File: config.mk
export PLATFORM = asap7
export DESIGN_NAME = fila_arbiter_flat
export DESIGN_NICKNAME = d
export VERILOG_FILES = /design/src/rtl/fila_arbiter_if.sv /design/src/rtl/fila_arbiter.sv /design/src/flat_wrapper.sv
export SDC_FILE = /design/constraint.sdc
export NUM_CORES = 1
export LEC_CHECK = 0
export BUFFER_PORTS_ARGS = -buffer_cell BUFx2_ASAP7_75t_R
export CAP_MARGIN = 20
export CORE_MARGIN = 2
export CORE_UTILIZATION = 52
export CORNER = BC
export DETAILED_ROUTE_END_ITERATION = 8
export GPL_TIMING_DRIVEN = 0
export PLACE_DENSITY = 0.85
export SYNTH_ARGS = -nofsm -noshare
export SYNTH_HDL_FRONTEND = slang
export SYNTH_SLANG_ARGS = --single-unit
File: constraint.sdc
# times in ps, capacitances in fF
create_clock -name clk_10KHz -period 387 [get_ports clk_10KHz]
set_input_delay 77.4 -clock clk_10KHz [delete_from_list [all_inputs] [get_ports clk_10KHz]]
set_output_delay 77.4 -clock clk_10KHz [all_outputs]
set_load 3 [all_outputs]
File: src/rtl/fila_arbiter_if.sv
// Signal bundle between fila_arbiter, its two producers, its consumer and the fila queue.
// The slave modport is the arbiter; the master modport is the requester/queue side.
interface fila_arbiter_if #(
   parameter int unsigned WIDTH = 8
);
   logic             p0_req;
   logic [WIDTH-1:0] p0_data;
   logic             p0_ack;
   logic             p1_req;
   logic [WIDTH-1:0] p1_data;
   logic             p1_ack;
   logic             c_req;
   logic             c_valid;
   logic [WIDTH-1:0] c_data;
   logic [WIDTH-1:0] fila_data_in;
   logic             fila_enqueue;
   logic             fila_dequeue;
   logic [WIDTH-1:0] fila_data_out;
   logic [7:0]       fila_len;
   logic             full;
   logic             empty;
   logic             busy;

   modport slave (
      input  p0_req, p0_data, p1_req, p1_data, c_req, fila_data_out, fila_len,
      output p0_ack, p1_ack, c_valid, c_data, fila_data_in, fila_enqueue, fila_dequeue,
             full, empty, busy
   );

   modport master (
      output p0_req, p0_data, p1_req, p1_data, c_req, fila_data_out, fila_len,
      input  p0_ack, p1_ack, c_valid, c_data, fila_data_in, fila_enqueue, fila_dequeue,
             full, empty, busy
   );
endinterface

File: src/rtl/fila_arbiter.sv
// Round-robin arbiter sharing one fila queue between two producers and one consumer.
// Every operation is IDLE -> ENQ/DEQ -> WAIT -> IDLE, three cycles end to end.
module fila_arbiter #(
   parameter int unsigned WIDTH = 8,
   parameter int unsigned DEPTH = 8
) (
   input logic           clk_10KHz,
   input logic           reset,
   fila_arbiter_if.slave bus
);
   typedef enum logic [1:0] {StIdle, StEnq, StDeq, StWait} state_e;
   typedef enum logic [1:0] {ReqP0, ReqP1, ReqC} req_e;

   state_e           state_q, state_d;
   req_e             rr_q, rr_d, op_q, op_d, grant_who;
   logic             grant_valid;
   logic             full, empty;
   logic [3:0]       elig;
   logic [WIDTH-1:0] hold_q, hold_d, c_data_q, c_data_d;

   function automatic req_e next_req(input req_e r);
      req_e n;
      case (r)
         ReqP0:   n = ReqP1;
         ReqP1:   n = ReqC;
         default: n = ReqP0;
      endcase
      return n;
   endfunction

   // Anything above DEPTH also counts as full, so producers are never granted then.
   always_comb begin
      full  = bus.fila_len >= 8'(DEPTH);
      empty = bus.fila_len == 8'd0;
      elig  = {1'b0, bus.c_req & ~empty, bus.p1_req & ~full, bus.p0_req & ~full};
   end

   always_comb begin
      req_e cand;
      cand        = rr_q;
      grant_valid = 1'b0;
      grant_who   = ReqP0;
      for (int i = 0; i < 3; i++) begin
         if (!grant_valid && elig[cand]) begin
            grant_valid = 1'b1;
            grant_who   = cand;
         end
         cand = next_req(cand);
      end
   end

   always_ff @(posedge clk_10KHz or negedge reset) begin
      if (!reset) begin
         state_q  <= StIdle;
         rr_q     <= ReqP0;
         op_q     <= ReqP0;
         hold_q   <= '0;
         c_data_q <= '0;
      end else begin
         state_q  <= state_d;
         rr_q     <= rr_d;
         op_q     <= op_d;
         hold_q   <= hold_d;
         c_data_q <= c_data_d;
      end
   end

   always_comb begin
      state_d  = state_q;
      rr_d     = rr_q;
      op_d     = op_q;
      hold_d   = hold_q;
      c_data_d = c_data_q;
      unique case (state_q)
         StIdle: begin
            if (grant_valid) begin
               rr_d = next_req(grant_who);
               op_d = grant_who;
               if (grant_who == ReqC) begin
                  state_d = StDeq;
               end else begin
                  state_d = StEnq;
                  hold_d  = (grant_who == ReqP1) ? bus.p1_data : bus.p0_data;
               end
            end
         end
         StEnq: state_d = StWait;
         // fila pops on this edge, so its current head is the word being removed.
         StDeq: begin
            state_d  = StWait;
            c_data_d = bus.fila_data_out;
         end
         StWait: state_d = StIdle;
         default: state_d = StIdle;
      endcase
   end

   always_comb begin
      bus.fila_enqueue = (state_q == StEnq);
      bus.fila_dequeue = (state_q == StDeq);
      bus.p0_ack       = (state_q == StEnq) && (op_q == ReqP0);
      bus.p1_ack       = (state_q == StEnq) && (op_q == ReqP1);
      bus.c_valid      = (state_q == StWait) && (op_q == ReqC);
      bus.busy         = (state_q != StIdle);
      bus.fila_data_in = hold_q;
      bus.c_data       = c_data_q;
      bus.full         = full;
      bus.empty        = empty;
   end
endmodule

File: src/flat_wrapper.sv
// flat-port wrapper written by rule: the top's interface ports become plain ports
module fila_arbiter_flat 
#(
   parameter int unsigned WIDTH = 8,
   parameter int unsigned DEPTH = 8
)
  (clk_10KHz, reset, bus_p0_req, bus_p0_data, bus_p1_req, bus_p1_data, bus_c_req, bus_fila_data_out, bus_fila_len, bus_p0_ack, bus_p1_ack, bus_c_valid, bus_c_data, bus_fila_data_in, bus_fila_enqueue, bus_fila_dequeue, bus_full, bus_empty, bus_busy);
  fila_arbiter_if #(.WIDTH(WIDTH)) bus_i ();
  input logic clk_10KHz;
  input logic reset;
  input wire logic [$bits(bus_i.p0_req)-1:0] bus_p0_req;
  input wire logic [$bits(bus_i.p0_data)-1:0] bus_p0_data;
  input wire logic [$bits(bus_i.p1_req)-1:0] bus_p1_req;
  input wire logic [$bits(bus_i.p1_data)-1:0] bus_p1_data;
  input wire logic [$bits(bus_i.c_req)-1:0] bus_c_req;
  input wire logic [$bits(bus_i.fila_data_out)-1:0] bus_fila_data_out;
  input wire logic [$bits(bus_i.fila_len)-1:0] bus_fila_len;
  output wire logic [$bits(bus_i.p0_ack)-1:0] bus_p0_ack;
  output wire logic [$bits(bus_i.p1_ack)-1:0] bus_p1_ack;
  output wire logic [$bits(bus_i.c_valid)-1:0] bus_c_valid;
  output wire logic [$bits(bus_i.c_data)-1:0] bus_c_data;
  output wire logic [$bits(bus_i.fila_data_in)-1:0] bus_fila_data_in;
  output wire logic [$bits(bus_i.fila_enqueue)-1:0] bus_fila_enqueue;
  output wire logic [$bits(bus_i.fila_dequeue)-1:0] bus_fila_dequeue;
  output wire logic [$bits(bus_i.full)-1:0] bus_full;
  output wire logic [$bits(bus_i.empty)-1:0] bus_empty;
  output wire logic [$bits(bus_i.busy)-1:0] bus_busy;
  assign bus_i.p0_req = bus_p0_req;
  assign bus_i.p0_data = bus_p0_data;
  assign bus_i.p1_req = bus_p1_req;
  assign bus_i.p1_data = bus_p1_data;
  assign bus_i.c_req = bus_c_req;
  assign bus_i.fila_data_out = bus_fila_data_out;
  assign bus_i.fila_len = bus_fila_len;
  assign bus_p0_ack = bus_i.p0_ack;
  assign bus_p1_ack = bus_i.p1_ack;
  assign bus_c_valid = bus_i.c_valid;
  assign bus_c_data = bus_i.c_data;
  assign bus_fila_data_in = bus_i.fila_data_in;
  assign bus_fila_enqueue = bus_i.fila_enqueue;
  assign bus_fila_dequeue = bus_i.fila_dequeue;
  assign bus_full = bus_i.full;
  assign bus_empty = bus_i.empty;
  assign bus_busy = bus_i.busy;
  fila_arbiter #(.WIDTH(WIDTH), .DEPTH(DEPTH)) u_core (.clk_10KHz(clk_10KHz), .reset(reset), .bus(bus_i));
endmodule
File: asap7_excerpts/config.mk
# From asap7/config.mk (excerpt)
# A value set with ?= is a default, which the design's own settings replace.
export DONT_USE_CELLS          = *x1p*_ASAP7* *xp*_ASAP7*
export DONT_USE_CELLS          += SDF* ICG*
export IO_PLACER_H             ?= M4
export IO_PLACER_V             ?= M5
export MIN_ROUTING_LAYER       ?= M2
export MIN_CLK_ROUTING_LAYER   ?= M4
export MAX_ROUTING_LAYER       ?= M7
File: asap7_excerpts/tech.lef
# From asap7/lef/asap7_tech_1x_201209.lef (excerpt)
LAYER M2
  TYPE ROUTING ;
  DIRECTION HORIZONTAL ;
  WIDTH 0.018 ;
  PITCH 0.045 0.036 ;
END M2
LAYER M3
  TYPE ROUTING ;
  DIRECTION VERTICAL ;
  PITCH 0.036 ;
  WIDTH 0.018 ;
END M3
LAYER M4
  TYPE ROUTING ;
  DIRECTION HORIZONTAL ;
  PITCH 0.048 ;
  WIDTH 0.024 ;
END M4
LAYER M5
  TYPE ROUTING ;
  DIRECTION VERTICAL ;
  PITCH 0.048 ;
  WIDTH 0.024 ;
END M5
LAYER M6
  TYPE ROUTING ;
  DIRECTION HORIZONTAL ;
  PITCH 0.064 ;
  WIDTH 0.032 ;
END M6
LAYER M7
  TYPE ROUTING ;
  DIRECTION VERTICAL ;
  PITCH 0.064 ;
  WIDTH 0.032 ;
  TYPE ROUTING ;
  DIRECTION VERTICAL ;
END M7
# From asap7/lef/asap7sc7p5t_28_R_1x_220121a.lef (excerpt)
SITE asap7sc7p5t
  CLASS CORE ;
  SIZE 0.054 BY 0.270 ;
END asap7sc7p5t
File: asap7_excerpts/setRC.tcl
# From asap7/setRC.tcl (excerpt)
# kohm/um and fF/um, for estimates until the routed wires are extracted.
set_layer_rc -layer M2 -resistance 4.62311E-02 -capacitance 1.84542E-01
set_layer_rc -layer M3 -resistance 3.63251E-02 -capacitance 1.53955E-01
set_layer_rc -layer M4 -resistance 2.03083E-02 -capacitance 1.89434E-01
set_layer_rc -layer M5 -resistance 1.93005E-02 -capacitance 1.71593E-01
set_layer_rc -layer M6 -resistance 1.18619E-02 -capacitance 1.76146E-01
set_layer_rc -layer M7 -resistance 1.25311E-02 -capacitance 1.47030E-01
set_wire_rc -signal -resistance 3.23151E-02 -capacitance 1.73323E-01
set_wire_rc -clock -resistance 5.13971E-02 -capacitance 1.44549E-01
File: asap7_excerpts/cells.lib
/* Excerpt of the cell library that the flow read, with its values unchanged. Cells: for some kinds
   of gate, the type with the most total area after synthesis (run 1). It also covers part of the
   worst setup path after layout (run 1). Some of that path's arcs have their delay table, with only
   the index points near the path's slews and loads. Further tables are examples, with their first
   few index points only. All files have the units and conditions of the first. Other cells,
   attributes and tables are omitted. */
/* asap7/lib/NLDM/asap7sc7p5t_AO_RVT_FF_nldm_211120.lib.gz */
library (asap7sc7p5t_AO_RVT_FF_nldm_211120) {
  delay_model : table_lookup;
  capacitive_load_unit (1,ff);
  leakage_power_unit : "1pW";
  time_unit : "1ps";
  voltage_unit : "1V";
  nom_temperature : 0;
  nom_voltage : 0.77;
  operating_conditions (PVT_0P77V_0C) {
    process : 1;
    temperature : 0;
    voltage : 0.77;
  }
  cell (AO21x1_ASAP7_75t_R) {
    area : 0.08748;
    leakage_power () {
      value : 82.0151;
    }
    pin (Y) {
      direction : output;
      function : "(A1 * A2) + (B)";
    }
    pin (A1) {
      direction : input;
      capacitance : 0.620008;
    }
    pin (A2) {
      direction : input;
      capacitance : 0.634173;
    }
    pin (B) {
      direction : input;
      capacitance : 0.634463;
    }
  }
}
/* asap7/lib/NLDM/asap7sc7p5t_INVBUF_RVT_FF_nldm_220122.lib.gz */
library (asap7sc7p5t_INVBUF_RVT_FF_nldm_211120) {
  lu_table_template (delay_template_7x7_x1) {
    variable_1 : input_net_transition;
    variable_2 : total_output_net_capacitance;
  }
  cell (BUFx2_ASAP7_75t_R) {
    area : 0.0729;
    pin (Y) {
      direction : output;
      function : "A";
      timing () {
        related_pin : "A";
        timing_sense : positive_unate;
        timing_type : combinational;
        cell_rise (delay_template_7x7_x1) {
          index_1 ("5, 10, 20, 40");
          index_2 ("2.88, 5.76, 11.52");
          values ( \
            "15.1458, 19.2469, 27.0069", \
            "16.6819, 20.7855, 28.5441", \
            "19.4002, 23.4934, 31.2509", \
            "23.184, 27.2907, 35.1222" \
          );
        }
      }
    }
    pin (A) {
      direction : input;
      capacitance : 0.577042;
    }
  }
  cell (INVx1_ASAP7_75t_R) {
    area : 0.04374;
    pin (Y) {
      direction : output;
      function : "!A";
      timing () {
        related_pin : "A";
        timing_sense : negative_unate;
        timing_type : combinational;
        cell_rise (delay_template_7x7_x1) {
          index_1 ("20, 40");
          index_2 ("1.44, 2.88, 5.76");
          values ( \
            "11.5546, 16.0743, 23.6779", \
            "15.3862, 21.4407, 30.6086" \
          );
        }
      }
    }
    pin (A) {
      direction : input;
      capacitance : 0.683716;
    }
  }
}
/* asap7/lib/NLDM/asap7sc7p5t_OA_RVT_FF_nldm_211120.lib.gz */
library (asap7sc7p5t_OA_RVT_FF_nldm_211120) {
  cell (OA22x2_ASAP7_75t_R) {
    area : 0.1458;
    leakage_power () {
      value : 128.565;
    }
    pin (Y) {
      direction : output;
      function : "(A1 * B1) + (A1 * B2) + (A2 * B1) + (A2 * B2)";
    }
    pin (A1) {
      direction : input;
      capacitance : 0.610814;
    }
    pin (A2) {
      direction : input;
      capacitance : 0.649591;
    }
    pin (B1) {
      direction : input;
      capacitance : 0.563203;
    }
    pin (B2) {
      direction : input;
      capacitance : 0.618206;
    }
  }
}
/* asap7/lib/NLDM/asap7sc7p5t_SIMPLE_RVT_FF_nldm_211120.lib.gz */
library (asap7sc7p5t_SIMPLE_RVT_FF_nldm_250407) {
  lu_table_template (delay_template_7x7) {
    variable_1 : input_net_transition;
    variable_2 : total_output_net_capacitance;
  }
  cell (AND2x2_ASAP7_75t_R) {
    area : 0.08748;
    pin (Y) {
      direction : output;
      function : "(A * B)";
      timing () {
        related_pin : "B";
        timing_sense : positive_unate;
        timing_type : combinational;
        cell_rise (delay_template_7x7) {
          index_1 ("10, 20");
          index_2 ("1.44, 2.88");
          values ( \
            "16.0074, 18.5079", \
            "18.674, 21.1732" \
          );
        }
      }
    }
    pin (A) {
      direction : input;
      capacitance : 0.565527;
    }
    pin (B) {
      direction : input;
      capacitance : 0.577011;
    }
  }
}
/* asap7/lib/NLDM/asap7sc7p5t_SEQ_RVT_FF_nldm_220123.lib */
library (asap7sc7p5t_SEQ_RVT_FF_nldm_220123) {
  lu_table_template (delay_template_7x7) {
    variable_1 : input_net_transition;
    variable_2 : total_output_net_capacitance;
  }
  power_lut_template (passive_power_template_7x1) {
    variable_1 : input_transition_time;
  }
  cell (DFFASRHQNx1_ASAP7_75t_R) {
    area : 0.37908;
    leakage_power () {
      value : 190.671;
    }
    pin (QN) {
      direction : output;
      function : "IQN";
      timing () {
        related_pin : "CLK";
        timing_sense : non_unate;
        timing_type : rising_edge;
        cell_fall (delay_template_7x7) {
          index_1 ("10, 20, 40");
          index_2 ("2.88, 5.76");
          values ( \
            "48.2945, 57.9249", \
            "51.0991, 60.73", \
            "55.2367, 64.8754" \
          );
        }
      }
    }
    pin (CLK) {
      direction : input;
      capacitance : 0.503152;
      internal_power () {
        when : "(!D * !RESETN * !SETN * !QN)";
        rise_power (passive_power_template_7x1) {
          index_1 ("5, 10");
          values ( \
            "0.3345, 0.32966" \
          );
        }
      }
    }
    pin (D) {
      direction : input;
      capacitance : 0.623429;
    }
    pin (RESETN) {
      direction : input;
      capacitance : 0.802909;
    }
    pin (SETN) {
      direction : input;
      capacitance : 1.16446;
    }
    ff (IQN,IQNN) {
      clear : "!SETN";
      clocked_on : "CLK";
      next_state : "!D";
      preset : "!RESETN";
    }
  }
}
# The excerpt's cells in the synthesized netlist (run 1)
synth_cells_by_type:
  columns: ["lib_cell", "n", "area_um2"]
  rows:
  - ["DFFASRHQNx1", 21, 7.961]
  - ["AO21x1", 18, 1.575]
  - ["OA22x2", 9, 1.312]
  - ["AND2x2", 12, 1.050]
  - ["INVx1", 23, 1.006]
  - ["BUFx2", 2, 0.146]
  - ["types not in the excerpt (22)", 51, 5.278]
  - ["all cells", 136, 18.327]

# Slew, load and delay along the final worst setup path (run 1)
# With extracted wires. A load is pins plus wire; the timer also models wire resistance, so a delay can differ from the table's value at that load.
layout_launch:
  path_type: "register to output"
  launch_clk_at_ps: 34.4
layout_path_arcs:
  columns: ["lib_cell", "arc", "edge_in_out", "input_wire_delay_ps", "in_slew_ps", "fanout", "load_fF", "cell_delay_ps", "out_arrival_ps"]
  rows:
  - ["DFFASRHQNx1", "CLK -> QN", "rise -> fall", 0.0, 26.9, 4, 3.22, 53.6, 88.0]
  - ["INVx1", "A -> Y", "fall -> rise", 0.2, 29.0, 2, 1.80, 14.5, 102.7]
  - ["AND2x2", "B -> Y", "rise -> rise", 0.1, 18.2, 1, 0.67, 16.8, 119.7]
  - ["BUFx2", "A -> Y", "rise -> rise", 0.1, 6.7, 9, 10.35, 25.4, 145.2]
  - ["BUFx2", "A -> Y", "rise -> rise", 1.0, 35.4, 10, 7.77, 28.6, 174.8]
  - ["BUFx2", "A -> Y", "rise -> rise", 1.2, 27.9, 1, 3.24, 21.2, 197.2]
layout_capture:
  arrival_ps: 197.6
  required_time_ps: 309.6
  setup_slack_ps: 112.0

==> results.md, run 1 <==
* DR vias at 1550
* Worst slew margin at 0.786
* Yosys reg bits at 21
* I/O pin total at 61
* CP Launch Type: flip-flop
* # H-tree levels at 1
* Starting density of the core at 0.554
* Final wirelength at 448 um
* Synth Instances at 136
* # diodes at 0
* Setup Skew at 2.61 ps
* Static Leak at 12.6 nW
* Top post-synthesis cells by area: DFFASRHQNx1 43%, AO21x1 8.6%, OA22x2 7.2%, NOR2x1 6.2%, AND2x2 5.7%
* Root buffer cell: BUFx2
* CTS clock-pin slew for the worst setup and hold paths at 27 ps
* Chip width at 9.94 um
* Pin count of the biggest net entering global routing at 22
* Synth Warn # at 1
* PostCTS Resize Cnt at 0
* Final Hold Violating Endpoints at 0
* Status: complete, no violations
* Area growth syn-to-layout at 37.8%
* GRT Residual Overflow at 0
* Yosys cell types at 28
* Setup-failing EPs final at 0
* Sequential area share after synthesis at 0.434
* CTS tree: done
* Unrepaired setup endpoints after global routing: no
* Hold-fix buffers, CTS at 0
* PortBufs at 60
* # Post-CTS Setup Buffers at 0
* Crit-path max FO at 10
* Avg Cell Area, Syn at 0.135 um2
* DR WL/cell at 1.71 um
* Critical path cell sequence: INVx1 > AND2x2 > BUFx2 > BUFx2 > BUFx2
* Number of DRC markers in iteration 0 at 28
* Crit path capture type: output pin
* Core Region at 33.1 um2
* Max Cap Viol at 0
* Slew Limit Fails at 0
* First-pass GRT wire length at 719 um
* Power Density at 17100 nW/um2
* Min Clock Period, post-route at 275 ps
* Worst path top cell family by delay: buffers and inverters
* Cell taking the most area after synthesis: DFFASRHQNx1
* Vias in the first global route at 1487
* DRC errors left at 0
* Fmax at 3640 MHz
* Clock buffers created by TritonCTS at 3
* Share of cells above drive strength 1 at 0.486
* GP Congestion at 0.500
* CP Buf/Inv Count at 4
* Detail Route Antenna Nets at 0
* Final TNS setup at 0 ps
* Crit path DAT at 198 ps
* Nets at 258
* Hold Crit Class: flip-flop to flip-flop
* Peak supply drop at 0.0126 V
* Clock sinks at 21
* GRT Util Overall at 0.0558
* Syn Std Cell Area at 18.3 um2
* Clk Latency, worst-skew pair at 35 ps
* Slowest stage delay, CP at 54 ps
* Crit-path most repeated cell: BUFx2
* Die area at 98.7 um2
* Avg Vias per Cell at 5.92
* Synth top area share at 0.434
* WP data required at 310 ps
* Actual slew at the worst max-slew pin at 68.5 ps
* Row cnt at 21
* Post-DP HPWL at 378 um
* CP Class: flip-flop to output pin
* Crit-path slowest cell: DFFASRHQNx1
* DIE HEIGHT at 9.94 um
* Hold WS at 45.1 ps
* TritonRoute pass-1 iters at 2
* Clk buf depth at 2
* Fin crit share at 0.711
per-stage QoR:
stage	std cells	total power, W	area (um2)	setup WS (ps)	util
final	262	0.000431	25.3	112	0.764
after CTS	262	0.000435	25.3	111	0.764
after global routing	262	0.000448	25.3	104	0.764
after global placement	258	0.000380	24.8	138	0.750
after detailed placement	258	0.000383	24.8	136	0.750
after floorplan	156	0.000313	19.2	159	-
final timing paths:
| kind | slack (ps) | start | depth (start not counted) | to |
|---|---|---|---|---|
| min | 45 | u_core.op_q[1] | 1 | u_core.op_q[1] |
| max reg2reg | 180 | u_core.rr_q[1] | 5 | u_core.bus.fila_data_in[5] |
| max | 112 | u_core.state_q[1] | 5 | bus_fila_dequeue |
| max in group asynchronous | 324 | reset | 1 | u_core.bus.fila_data_in[2] |
| min reg2reg | 45 | u_core.op_q[1] | 1 | u_core.op_q[1] |
| min in group asynchronous | 47 | reset | 1 | u_core.bus.fila_data_in[0] |
cell families (layout without fill, tap and decap cells):
group                  count (synthesis)  count (layout)  share of synthesized area
other                                  1              21                    0.00239
AO/OA/AOI/OAI                         44              44                      0.267
AND/OR/NAND/NOR                       41              41                      0.208
buffers and inverters                 28              92                     0.0788
flip-flops                            21              21                      0.434
XOR/XNOR                               1               1                    0.00875
registers in the layout, indices dropped and copies added (netlist names):
| register | flops |
|---|---|
| u_core.bus.fila_data_in | 8 |
| u_core.rr_q | 2 |
| u_core.bus.c_data | 8 |
| u_core.op_q | 1 |
| u_core.state_q | 2 |
synthesized netlist by cell type:
cell type,count
TIEHIx1,1
OA22x2,9
INVx2,1
BUFx2,2
NOR2x1,13
OR3x2,1
BUFx3,1
OAI22x1,2
OR3x4,1
NOR3x1,1
XOR2x2,1
OAI21x1,2
BUFx6f,1
DFFASRHQNx1,21
OA21x2,10
INVx1,23
AO31x2,1
OR3x1,4
AND3x1,2
OA211x2,1
AO21x1,18
OR4x1,1
OR2x2,1
AND2x2,12
OR5x1,2
OR4x2,1
NAND2x1,2
AOI21x1,1
cell usage in the layout (no fill, tap or decap), types with 2 or more instances in the layout:
cell type / instances
AND2x2: 12
AND3x1: 2
AO21x1: 18
BUFx2: 65
DFFASRHQNx1: 21
INVx1: 23
NAND2x1: 2
NOR2x1: 13
OA21x2: 10
OA22x2: 9
OAI21x1: 2
OAI22x1: 2
OR3x1: 4
OR5x1: 2
TIEHIx1: 21
area by class of cell:
type	count	area, um2
Multi-Input combinational cell	86	8.88
Inverter	24	1.06
Fill cell	166	7.81
Clock buffer	4	0.452
Tie cell	21	0.919
Sequential cell	21	7.96
Timing Repair Buffer	60	4.37
Buffer	4	0.379
Tap cell	42	1.22
routing by layer:
layer	GRT usage	vias up	routed length (um)
M1	-	601	-
M2	0.108	791	145
M3	0.106	117	203
M4	0.0230	41	50
M5	0.0388	0	48
M6	0	0	0
M7	0	-	0
report_power, final:
| group | total (W) | switching [W] | internal, W |
|---|---|---|---|
| clock network | 0.0000536 | 0.0000255 | 0.0000280 |
| registers | 0.000157 | 0.0000261 | 0.000131 |
| logic | 0.000220 | 0.000115 | 0.000105 |
(Power assumes the default switching activity.)
==> run 2, diff against run 1 <==
--- a/config.mk
+++ b/config.mk
@@ -8,11 +8,11 @@
 export BUFFER_PORTS_ARGS = -buffer_cell BUFx2_ASAP7_75t_R
 export CAP_MARGIN = 20
 export CORE_MARGIN = 2
-export CORE_UTILIZATION = 52
+export CORE_UTILIZATION = 44
 export CORNER = BC
 export DETAILED_ROUTE_END_ITERATION = 8
 export GPL_TIMING_DRIVEN = 0
-export PLACE_DENSITY = 0.85
+export PLACE_DENSITY = 0.77
 export SYNTH_ARGS = -nofsm -noshare
 export SYNTH_HDL_FRONTEND = slang
 export SYNTH_SLANG_ARGS = --single-unit
==> constraint.sdc (replaced) <==
# times in ps, capacitances in fF
create_clock -name clk_10KHz -period 250 [get_ports clk_10KHz]
set_input_delay 50 -clock clk_10KHz [delete_from_list [all_inputs] [get_ports clk_10KHz]]
set_output_delay 50 -clock clk_10KHz [all_outputs]
set_load 3 [all_outputs]
==> results.md, run 2 (same netlist as run 1, synthesis figures left out) <==
* Status: complete, no violations
* Starting density of the core at 0.463 (-0.0911)
* Post-Place Cells at 262 (+1.6%)
* Clk buf depth at 2 (unchanged)
* Max Cap Viol at 0 (unchanged)
* R2r setup slk at 45 ps (-135 ps)
* Actual slew at the worst max-slew pin at 72.0 ps (+3.50 ps)
* Most common cell after layout, fill and taps aside: BUFx2
* Row cnt at 23 (+9.5%)
* Setup Skew at 2.80 ps (+0.187 ps)
* Pin count of the biggest net entering global routing at 22 (unchanged)
* WP data required at 200 ps (-110 ps)
* Crit-path slowest cell: DFFASRHQNx1
* Root buffer cell: BUFx2
* Min Clock Period, post-route at 225 ps
* Commonest non-fill, non-tap cells in the layout: 64 x BUFx2, 23 x INVx1, 21 x DFFASRHQNx1, 21 x TIEHIx1, 18 x AO21x1
* RR Startpoint: u_core.rr_q[1]
* CTS clock-pin slew for the worst setup and hold paths at 27 ps (about the same)
* DR vias at 1477 (-4.7%)
* Avg Vias per Cell at 5.53 (-6.5%)
* Crit-path max FO at 18 (+8)
* Clk Latency, worst-skew pair at 35 ps (about the same)
* Setup ws final at 24.6 ps (-87.4 ps)
* CP Class: flip-flop to output pin
* Static Leak at 12.6 nW (+0.71%)
* DR WL/cell at 1.65 um (-3.6%)
* Clock sinks at 21 (unchanged)
* Final wirelength at 440 um (-1.8%)
* DIE HEIGHT at 10.5 um (+5.2%)
* Power Density at 26400 nW/um2 (+55%)
* Critical path cell sequence: INVx1 > AND2x2 > BUFx2 > BUFx2
* Core Region at 39.6 um2 (+20%)
* Crit path capture type: output pin
* # H-tree levels at 1 (unchanged)
* GRT Residual Overflow at 0 (unchanged)
* Worst reg2reg path endpoint: u_core.bus.fila_data_in[7]
* Crit-path most repeated cell: BUFx2
* DRC errors left at 0 (unchanged)
* First-pass GRT wire length at 685 um (-4.7%)
* Number of DRC markers in iteration 0 at 20 (-29%)
* Fin crit share at 0.901
* Vias in the first global route at 1413 (-5.0%)
* Setup-failing EPs final at 0 (unchanged)
* Peak supply drop at 0.00846 V (-33%)
* Post-DP HPWL at 369 um (-2.4%)
* Chip width at 10.5 um (+5.2%)
* # diodes at 0 (unchanged)
* TritonRoute pass-1 iters at 3 (+1)
* Unrepaired setup endpoints after global routing: no
* Hold Crit Class: input port to asynchronous set/reset pin
* Slowest stage delay, CP at 49 ps (-4 ps)
* Slew Limit Fails at 0 (unchanged)
* Crit path DAT at 175 ps (-22 ps)
* Total power after layout at 0.000673 W (+56%)
* I/O pin total at 61 (unchanged)
* Post-route insts no fill at 267 (+1.9%)
* GRT Util Overall at 0.0484 (-0.00737)
* Setup slack after placement at 25.9 ps (-110 ps)
* Final Hold Violating Endpoints at 0 (unchanged)
* Hold-fix buffers, CTS at 0 (unchanged)
* Detail Route Antenna Nets at 0 (unchanged)
* Clock buffers created by TritonCTS at 3 (unchanged)
* Fmax at 4440 MHz
* Worst r2r path cells at 5 (unchanged)
* CP Launch Type: flip-flop
* Die area at 109 um2 (+11%)
* GP Congestion at 0.495 (-0.98%)
* Nets at 259 (+0.39%)
* PortBufs at 60 (unchanged)
* Area growth syn-to-layout at 39.0%
* Final TNS setup at 0 ps (unchanged)
* Share of cells above drive strength 1 at 0.489 (+0.00232)
* Worst slew margin at 0.775 (-0.0109)
* CTS tree: done
-- run 2: cell count changes in the layout (fill, tap and decap cells not counted) --
cell and delta:
BUFx2 -1, BUFx3 +2
-- run 2: worst max-delay path by stage --
| stage | start | depth (start not counted) | end | slack [ps] |
|---|---|---|---|---|
| detailed placement | bus_fila_len[4] | 7 | u_core.bus.fila_data_in[0] | 26 |
| global placement | bus_fila_len[4] | 7 | u_core.bus.fila_data_in[1] | 27 |
| floorplan | bus_fila_len[4] | 6 | u_core.bus.fila_data_in[0] | 50 |
| CTS | u_core.state_q[1] | 5 | bus_fila_dequeue | 1 |
| global route | u_core.state_q[1] | 4 | bus_fila_dequeue | 14 |
| finish | u_core.state_q[1] | 4 | bus_fila_dequeue | 25 |
-- run 2: power breakdown --
part           internal, W  switching, W   total, W  leakage (nW)
clock            0.0000435     0.0000405  0.0000840         0.359
sequential        0.000203     0.0000364   0.000240          2.36
combinational     0.000168      0.000181   0.000349          9.93
-- run 2: repair_timing --
action | in CTS | in global routing
resized for setup | 0 | 0
setup buffers | 0 | 2
endpoints found under the setup margin | 0 | 1
-- run 2: metal layers --
metal  GRT usage  up-vias  routed length (um)
M6             0        0                   0
M1             -      603                   -
M4        0.0171       34                  43
M7             0        -                   0
M3        0.0841      106                 183
M5        0.0390        0                  48
M2         0.100      734                 165
-- run 2: cell type report --
cell class / count / area [um2]
multi-input cells: 86 / 8.88
inverters: 24 / 1.06
plain buffers: 3 / 0.306
fillers: 220 / 14.1
flip-flops and latches: 21 / 7.96
tie cells: 21 / 0.919
repair buffers: 62 / 4.55
well taps: 46 / 1.34
clock buffers: 4 / 0.452
-- run 2: metrics by stage --
step	cell area (um2)	utilization	hold WS, ps
global placement	24.9	0.630	44.0
finish	25.5	0.644	17.9
CTS	25.4	0.641	20.3
global route	25.5	0.644	18.2
floorplan	19.2	-	33.1
detailed placement	24.9	0.630	44.3
-- run 2: critical path: cells and delay by family (launching register included) --
kind / cells / cell delay, ps
flops: 1 / 49
simple gates: 1 / 16
buf+inv: 3 / 72
==> run 3, diff against run 2 <==
--- a/config.mk
+++ b/config.mk
@@ -11,7 +11,6 @@
 export CORE_UTILIZATION = 44
 export CORNER = BC
 export DETAILED_ROUTE_END_ITERATION = 8
-export GPL_TIMING_DRIVEN = 0
 export PLACE_DENSITY = 0.77
 export SYNTH_ARGS = -nofsm -noshare
 export SYNTH_HDL_FRONTEND = slang
==> results.md, run 3 (same netlist as run 1, synthesis figures left out) <==
* WP data required at 200 ps (about the same)
* Fmax at 4450 MHz (+0.30%)
* GP Congestion at 0.506 (+2.2%)
* GRT Util Overall at 0.0486 (+0.000209)
* Avg Vias per Cell at 5.65 (+2.2%)
* Post-DP HPWL at 366 um (-0.95%)
* PostCTS Resize Cnt at 0 (unchanged)
* Worst slew margin at 0.780 (+0.00455)
* Most common cell after layout, fill and taps aside: BUFx2
* Final TNS setup at 0 ps (unchanged)
* DR vias at 1487 (+0.68%)
* Slowest stage delay, CP at 60 ps (+11 ps)
* Crit path DAT at 175 ps (about the same)
* Setup-failing EPs final at 0 (unchanged)
* Final wirelength at 434 um (-1.4%)
* Status: complete, no violations
* I/O pin total at 61 (unchanged)
* GRT Residual Overflow at 0 (unchanged)
* Max Cap Viol at 0 (unchanged)
* First-pass GRT wire length at 690 um (+0.73%)
* Number of fill cells at 225 (+2.3%)
* Clk Latency, worst-skew pair at 34 ps (about the same)
* Detail Route Antenna Nets at 0 (unchanged)
* Crit-path max FO at 6 (-12)
* # diodes at 0 (unchanged)
* M4 routed WL at 38 um (-12%)
* Hold Crit Class: input port to asynchronous set/reset pin
* Unrepaired setup endpoints after global routing: no
* Actual slew at the worst max-slew pin at 70.5 ps (-1.46 ps)
* Peak supply drop at 0.00792 V (-6.4%)
* Core Region at 39.6 um2 (unchanged)
* DRC errors left at 0 (unchanged)
* Chip width at 10.5 um (unchanged)
* CP Class: flip-flop to output pin
* Crit-path slowest cell: DFFASRHQNx1
* M2 Wirelength at 163 um (-1.2%)
* Hold WS at 19.7 ps (+1.88 ps)
* Power Density at 25400 nW/um2 (-3.7%)
* Crit-path most repeated cell: INVx1
* Crit path capture type: output pin
* PortBufs at 60 (unchanged)
* RR Startpoint: u_core.rr_q[1]
* Pin count of the biggest net entering global routing at 22 (unchanged)
* Final Hold Violating Endpoints at 0 (unchanged)
* TritonRoute pass-1 iters at 4 (+1)
* Clock buffers created by TritonCTS at 3 (unchanged)
* Clock sinks at 21 (unchanged)
* # H-tree levels at 1 (unchanged)
* Row cnt at 23 (unchanged)
* Hold-fix buffers, CTS at 0 (unchanged)
* CP Launch Type: flip-flop
* R2r setup slk at 44 ps (about the same)
* Fin crit share at 0.899 (-0.00271)
* Wire length on M3 at 192 um (+4.9%)
* Critical path cell sequence: INVx1 > OR4x1 > INVx1 > BUFx2
* Starting density of the core at 0.463 (unchanged)
* Vias in the first global route at 1415 (+0.14%)
* Area growth syn-to-layout at 36.0%
* Worst reg2reg path endpoint: u_core.bus.fila_data_in[6]
* Min Clock Period, post-route at 225 ps (-0.678 ps)
* Die area at 109 um2 (unchanged)
* CTS clock-pin slew for the worst setup and hold paths at 25 ps (-2 ps)
* Nets at 255 (-1.5%)
* Worst r2r path cells at 5 (unchanged)
* CTS tree: done
* Setup Skew at 2.61 ps (-0.185 ps)
* DIE HEIGHT at 10.5 um (unchanged)
* Share of cells above drive strength 1 at 0.479 (-0.00943)
* Commonest non-fill, non-tap cells in the layout: 64 x BUFx2, 23 x INVx1, 21 x DFFASRHQNx1, 21 x TIEHIx1, 18 x AO21x1
* Clk buf depth at 2 (unchanged)
* # Post-CTS Setup Buffers at 0 (unchanged)
* Root buffer cell: BUFx2
* Static Leak at 12.0 nW (-5.2%)
* Slew Limit Fails at 0 (unchanged)
* Number of DRC markers in iteration 0 at 44 (+120%)
* DR WL/cell at 1.65 um (+0.14%)
==> run 3: worst max path at each step <==
stage | from | end | cells past startpoint
2_1_floorplan | bus_fila_len[4] | u_core.bus.fila_data_in[0] | 6
3_3_place_gp | bus_fila_len[4] | u_core.state_q[0] | 6
3_5_place_dp | bus_fila_len[4] | u_core.state_q[0] | 6
4_1_cts | u_core.rr_q[1] | bus_c_valid | 4
5_1_grt | u_core.rr_q[1] | bus_c_valid | 4
6_report | u_core.rr_q[1] | bus_c_valid | 4
==> run 3: routing by layer <==
metal  vias to the layer above  GRT usage  part of all wire
M1                         595          -                 -
M2                         761     0.0989              0.38
M3                          95     0.0922              0.44
M4                          36     0.0171             0.088
M5                           0     0.0307             0.092
M6                           0          0                 0
M7                           -          0                 0
==> run 3: power breakdown <==
group / internal, W / leakage (nW) / switching [W]
registers: 0.000203 / 2.36 / 0.0000392
clock network: 0.0000214 / 0.174 / 0.0000367
logic: 0.000157 / 9.45 / 0.000176
total: 0.000382 / 12.0 / 0.000252
==> run 3: layout make-up <==
type	instances	area, um2	area share
Clock buffer	4	0.292	0.0117
Inverter	24	1.06	0.0427
Timing Repair Buffer	61	4.46	0.179
Tap cell	46	1.34	0.0538
Multi-Input combinational cell	86	8.88	0.356
Tie cell	21	0.919	0.0369
Sequential cell	21	7.96	0.319
==> run 3: worst max-delay path, delay by kind of cell (launching register included) <==
family	cells	cell delay [ps]
buf+inv	3	49
flops	1	60
simple gates	1	30
==> run 3: per-stage QoR <==
stage,cell area (um2),cells,setup WS (ps),power (W),utilization
6_report,24.9,263,25.3,0.000634,0.630
3_3_place_gp,24.6,259,29.3,0.000581,0.622
5_1_grt,24.9,263,18.9,0.000659,0.630
4_1_cts,24.9,263,24.5,0.000640,0.630
2_1_floorplan,19.2,156,49.7,0.000485,-
3_5_place_dp,24.6,259,26.0,0.000583,0.622
